==> config.mk <==
export PLATFORM = asap7
export DESIGN_NAME = pipelined_vector_adder
export DESIGN_NICKNAME = d
export VERILOG_FILES = /design/src/rtl/vec_adder_pkg.sv /design/src/rtl/pipelined_vector_adder_segment.sv /design/src/rtl/pipelined_vector_adder.sv
export SDC_FILE = /design/constraint.sdc
export NUM_CORES = 1
export LEC_CHECK = 0
export BUFFER_PORTS_ARGS = -buffer_cell BUFx3_ASAP7_75t_R
export CAP_MARGIN = 10
export CORE_ASPECT_RATIO = 1.4
export CORE_MARGIN = 1.5
export CORE_UTILIZATION = 55
export CORNER = BC
export CTS_CLUSTER_SIZE = 16
export DETAILED_ROUTE_END_ITERATION = 10
export GPL_TIMING_DRIVEN = 0
export PLACE_DENSITY = 0.88
export SYNTH_ARGS = -nofsm -noshare
export SYNTH_HDL_FRONTEND = slang
export SYNTH_SLANG_ARGS = --single-unit
==> constraint.sdc <==
# times in ps, capacitances in fF
create_clock -name clk -period 880 [get_ports clk]
set_clock_uncertainty 20 [all_clocks]
set_input_delay 88 -clock clk [delete_from_list [all_inputs] [get_ports clk]]
set_output_delay 88 -clock clk [all_outputs]
set_load 3 [all_outputs]
==> src/rtl/vec_adder_pkg.sv <==
// vec_adder_pkg: shared precision type, lane constants and lane-LSB mask helper for pipelined_vector_adder
package vec_adder_pkg;
  typedef enum logic [1:0] {PREC8, PREC16, PREC32, PREC_RSV} prec_t;
  localparam int MIN_LANE_W = 8;
  localparam int MAX_W = 1024;
  function automatic int lane_w(prec_t p);
    return p == PREC8 ? 8 : p == PREC16 ? 16 : 32;
  endfunction
  function automatic logic [MAX_W-1:0] lane_lsb_mask(prec_t p, int width);
    logic [MAX_W-1:0] m;
    m = '0;
    for (int i = 0; i < MAX_W; i++) m[i] = (i < width) && (i % lane_w(p) == 0);
    return m;
  endfunction
endpackage

==> src/rtl/pipelined_vector_adder_segment.sv <==
// adder_segment: ripple of majority-carry full adders; kill bits restart the chain from lane_cin (a,b,kill,lane_cin,seg_cin -> sum,carry)
module adder_segment #(
  parameter int SEG_W = 8
) (
  input  logic [SEG_W-1:0] a,
  input  logic [SEG_W-1:0] b,
  input  logic [SEG_W-1:0] kill,
  input  logic             lane_cin,
  input  logic             seg_cin,
  output logic [SEG_W-1:0] sum,
  output logic [SEG_W-1:0] carry
);
  logic [SEG_W-1:0] ci;
  for (genvar i = 0; i < SEG_W; i++) begin : g_bit
    if (i == 0) begin : g_lsb
      assign ci[i] = kill[i] ? lane_cin : seg_cin;
    end else begin : g_up
      assign ci[i] = kill[i] ? lane_cin : carry[i-1];
    end
    assign sum[i]   = a[i] ^ b[i] ^ ci[i];
    assign carry[i] = (a[i] & b[i]) | (a[i] & ci[i]) | (b[i] & ci[i]);
  end
endmodule

==> src/rtl/pipelined_vector_adder.sv <==
// pipelined_vector_adder: STAGES-deep lane-partitioned add/sub; in (in_valid/in_ready, in_a, in_b, in_prec, in_sub, in_cin) -> out (out_valid/out_ready, out_sum, out_cout)
module pipelined_vector_adder
  import vec_adder_pkg::*;
#(
  parameter int WIDTH  = 32,
  parameter int STAGES = 4
) (
  input  logic                        clk,
  input  logic                        rst,
  input  logic                        in_valid,
  output logic                        in_ready,
  input  logic [WIDTH-1:0]            in_a,
  input  logic [WIDTH-1:0]            in_b,
  input  logic [1:0]                  in_prec,
  input  logic                        in_sub,
  input  logic                        in_cin,
  output logic                        out_valid,
  input  logic                        out_ready,
  output logic [WIDTH-1:0]            out_sum,
  output logic [WIDTH/MIN_LANE_W-1:0] out_cout
);
  localparam int SEG_W = WIDTH / STAGES;
  localparam int NL = WIDTH / MIN_LANE_W;
  typedef struct packed {
    prec_t            prec;
    logic             lcin;
    logic             seg_c;
    logic [WIDTH-1:0] a;
    logic [WIDTH-1:0] b;
    logic [WIDTH-1:0] sum;
    logic [NL-1:0]    cout;
  } stage_t;
  stage_t src [STAGES];
  stage_t res [STAGES];
  stage_t st_d [STAGES];
  stage_t st_q [STAGES];
  logic [STAGES-1:0] v_d, v_q, src_v, adv;
  logic [SEG_W-1:0] kill [STAGES];
  logic [SEG_W-1:0] seg_sum [STAGES];
  logic [SEG_W-1:0] seg_cy [STAGES];
  if (WIDTH % 32 != 0 || WIDTH % STAGES != 0 || WIDTH > MAX_W) begin : g_bad
    $error("pipelined_vector_adder: WIDTH must be a multiple of 32 and of STAGES");
  end
  always_comb begin
    adv[STAGES-1] = !v_q[STAGES-1] || out_ready;
    for (int k = STAGES - 2; k >= 0; k--) adv[k] = !v_q[k] || adv[k+1];
  end
  always_comb begin
    src[0] = '0;
    src[0].prec = prec_t'(in_prec);
    src[0].lcin = in_sub | in_cin;
    src[0].a = in_a;
    src[0].b = in_b ^ {WIDTH{in_sub}};
    src_v[0] = in_valid;
    for (int k = 1; k < STAGES; k++) begin
      src[k] = st_q[k-1];
      src_v[k] = v_q[k-1];
    end
  end
  for (genvar k = 0; k < STAGES; k++) begin : g_seg
    assign kill[k] = SEG_W'(lane_lsb_mask(src[k].prec, WIDTH) >> (k * SEG_W));
    adder_segment #(.SEG_W(SEG_W)) u_seg (
      .a       (src[k].a[k*SEG_W +: SEG_W]),
      .b       (src[k].b[k*SEG_W +: SEG_W]),
      .kill    (kill[k]),
      .lane_cin(src[k].lcin),
      .seg_cin (src[k].seg_c),
      .sum     (seg_sum[k]),
      .carry   (seg_cy[k])
    );
  end
  always_comb begin
    for (int k = 0; k < STAGES; k++) begin
      res[k] = src[k];
      res[k].sum[k*SEG_W +: SEG_W] = seg_sum[k];
      res[k].seg_c = seg_cy[k][SEG_W-1];
      for (int i = 0; i < SEG_W; i++)
        if ((k * SEG_W + i) % MIN_LANE_W == MIN_LANE_W - 1)
          res[k].cout[(k * SEG_W + i) / MIN_LANE_W] = seg_cy[k][i] && ((k * SEG_W + i + 1) % lane_w(src[k].prec) == 0);
    end
  end
  always_comb begin
    for (int k = 0; k < STAGES; k++) begin
      v_d[k] = adv[k] ? src_v[k] : v_q[k];
      st_d[k] = (adv[k] && src_v[k]) ? res[k] : st_q[k];
    end
  end
  always_ff @(posedge clk or posedge rst) begin
    if (rst) begin
      v_q <= '0;
      st_q <= '{default: '0};
    end else begin
      v_q <= v_d;
      st_q <= st_d;
    end
  end
  assign in_ready  = adv[0];
  assign out_valid = v_q[STAGES-1];
  assign out_sum   = st_q[STAGES-1].sum;
  assign out_cout  = st_q[STAGES-1].cout;
endmodule

==> impl_metrics.json <==
{
  "status": "complete, no violations",
  "fp.dieH_um": 22.1,
  "syn_to_final_growth_pct": 19.7,
  "startpoint_type": "primary input",
  "slew_viol_final": 0,
  "grt_overflow": 0,
  "drt_wl_total_um": 2600,
  "leakage_nw": 84.8,
  "synth_top_area_cell": "DFFASRHQNx1",
  "dieArea_um2": 368,
  "netlist_area_um2": 144,
  "p_clk_share_pct": 20.2,
  "place_area_um2": 167,
  "cts_setup_buffers": 0,
  "synthDistinctLibCells": 28,
  "drive_gt1_share_pct": 30.2,
  "grt_first_pass_wirelength_um": 4260,
  "h-tree-depth": 1,
  "clk_latency_ps": 68,
  "cts_root_buf": "BUFx4",
  "place_hpwl_um": 2150,
  "via_count": 8893,
  "hold_path.class": "primary input to flip-flop",
  "synthAdderAreaFrac_pct": 4.41,
  "crit_path_start": "in_sub",
  "final-hold-violation-count": 0,
  "portBuffers": 107,
  "synth_top_area_share_pct": 53.3,
  "tns_ps": 0,
  "hold_ws_ps": 8.92,
  "yosysSeqAreaShare_pct": 53.3,
  "seqPwrFrac_pct": 45.1,
  "design_area_um2": 172,
  "gp_congestion": 0.552,
  "fin_total_pwr_mw": 1.25,
  "postLayoutCoreUtil_pct": 66.8,
  "firstDrtPassIters": 4,
  "ys_warn_count": 1,
  "power.density_mw_per_mm2": 7290,
  "synth_area_per_cell_um2": 0.160,
  "tightest_slew_ps": 128,
  "clock_sinks": 202,
  "critPathKind": "primary input to flip-flop",
  "switching_share_pct": 33.6,
  "grt_max_degree": 58,
  "dieWidth_um": 16.7,
  "rows": 70,
  "reg2reg_from": "res[311]",
  "slew_headroom_pct": 59.9,
  "yosys_register_bits": 202,
  "synth_compound_area_share_pct": 24.8,
  "setup_viol": 0,
  "period_share_pct": 45.3,
  "io_pins": 110,
  "post_cts_resized": 0,
  "synth_xor_area_share_pct": 3.46,
  "yosys-top-cells-area": "DFFASRHQNx1 53%, AOI21x1 13%, OA21x2 9.0%",
  "drt-initial-drc-count": 242,
  "cts_tree": "built",
  "drt-m2-wl_um": 837,
  "p_comb_share_pct": 34.7,
  "cts_buffer_depth": 3,
  "drtAntennaViolNets": 0,
  "post_drt_via_cell_ratio": 6.43,
  "synth_comb_area_leader": "compound AO/OA/AOI/OAI gates",
  "critical_path_required_ps": 911,
  "grt_pass1_vias": 8436,
  "numCtsBuffers": 21,
  "cp_max_fo": 10,
  "cts.reportedPaths.clkPinSlew_ps": 13,
  "place_ws_ps": 410,
  "placed_cells": 1348,
  "wl_m3_um": 1430,
  "syn_inst": 897,
  "cts_hold_buf": 0,
  "p_switching_mw": 0.421,
  "finalWorstSetupSlack_ps": 481,
  "wl_per_cell_um": 1.88,
  "antenna_cells": 0,
  "ir_drop_v": 0.00167,
  "synth-simple-area-share_pct": 5.89,
  "hold_start": "out_ready",
  "maxCapViolations": 0,
  "wl_m4_um": 252,
  "drc_errors": 0,
  "start_util_pct": 55.8,
  "finalCriticalPeriod_ps": 399,
  "crit_arrival_ps": 430,
  "rsz0062_at_grt": "no",
  "endpoint_kind": "flip-flop",
  "fin_nets": 1334,
  "fp.coreArea_um2": 257,
  "clock.fmax_mhz": 2510,
  "intPower_mw": 0.832,
  "stdcell_count": 1383,
  "track_usage_pct": 8.66
}
[cell usage in the layout, fill, tap and decap left out, types with 4 or more instances in the layout]
cell type    count
XOR2x2          15
TIEHIx1        202
INVx1          139
AND3x1          71
BUFx3          126
NAND2x1          7
BUFx8           24
AO21x1          45
AOI21x1        154
FAx1            31
XNOR2x2         16
NOR2x1           4
DFFASRHQNx1    202
OA21x2         127
BUFx2           50
[final timing paths]
kind	to	depth (start not counted)	slack, ps
min in group asynchronous	out_sum[18]	2	15
min reg2reg	out_sum[8]	1	17
max	res[219]	20	481
max reg2reg	res[123]	20	484
min	v_q[3]	2	9
max in group asynchronous	res[217]	4	699
[critical path: stages]
cell     delay, ps
BUFx2           21
BUFx2           31
INVx1           13
AO21x1          17
AO221x1         23
FAx1            17
INVx1           12
FAx1            17
INVx1           12
FAx1            17
INVx1           12
FAx1            17
INVx1           12
FAx1            17
INVx1           12
FAx1            16
INVx1           12
FAx1            34
AND3x1          17
AOI21x1         10
[final cells by class]
type | count | area [µm²]
tie | 202 | 8.84
tap | 140 | 4.08
clock inverter | 1 | 0.0729
buffer | 67 | 5.44
clock buffer | 34 | 5.02
inverter | 140 | 6.15
timing repair buffer | 110 | 10.3
fill | 1239 | 85.3
sequential | 202 | 76.6
multi-input combinational | 487 | 55.4
[routing by layer]
metal,global-route usage (%),vias to the layer above,part of all wire [%]
M1,-,3320,-
M2,18.0,4992,32
M3,19.8,502,55
M4,2.27,79,9.7
M5,1.80,0,3.0
M6,0,0,0
M7,0,-,0
[logic make-up (layout without fill, tap and decap cells)]
logic type | count (synthesis) | after routing
XOR/XNOR | 31 | 31
adder cells (fa/ha/maj) | 31 | 31
AO/OA/AOI/OAI | 331 | 331
buffers and inverters | 207 | 352
other | 1 | 202
flip-flops | 202 | 202
AND/OR/NAND/NOR | 94 | 94
[power by group through the flow]
stage	combinational, mW	sequential, mW	clock (mW)
after floorplan	0.350	0.568	0
after global placement	0.429	0.580	0
after detailed placement	0.437	0.573	0
after CTS	0.438	0.565	0.253
after global routing	0.458	0.571	0.264
final	0.435	0.565	0.253
[flip-flops by register name, indices dropped and copies added, names as in the netlist]
register,flops
out_sum,32
v_q,4
res,159
src,3
out_cout,4
[cell usage after synthesis]
master / count
OR3x1: 1
BUFx2: 43
NAND2x1: 7
BUFx4f: 3
OR2x2: 1
AND4x1: 2
NOR3x1: 1
BUFx3: 19
OR4x1: 3
BUFx6f: 2
INVx1: 140
AO221x1: 1
FAx1: 31
OAI21x1: 2
OAI22x1: 1
NOR2x1: 4
TIEHIx1: 1
DFFASRHQNx1: 202
AO21x1: 45
OA21x2: 127
AND3x1: 71
AO31x2: 1
AND2x2: 2
XOR2x2: 15
OR5x1: 1
XNOR2x2: 16
AOI21x1: 154
NOR2x2: 1
(Power assumes the default switching activity.)
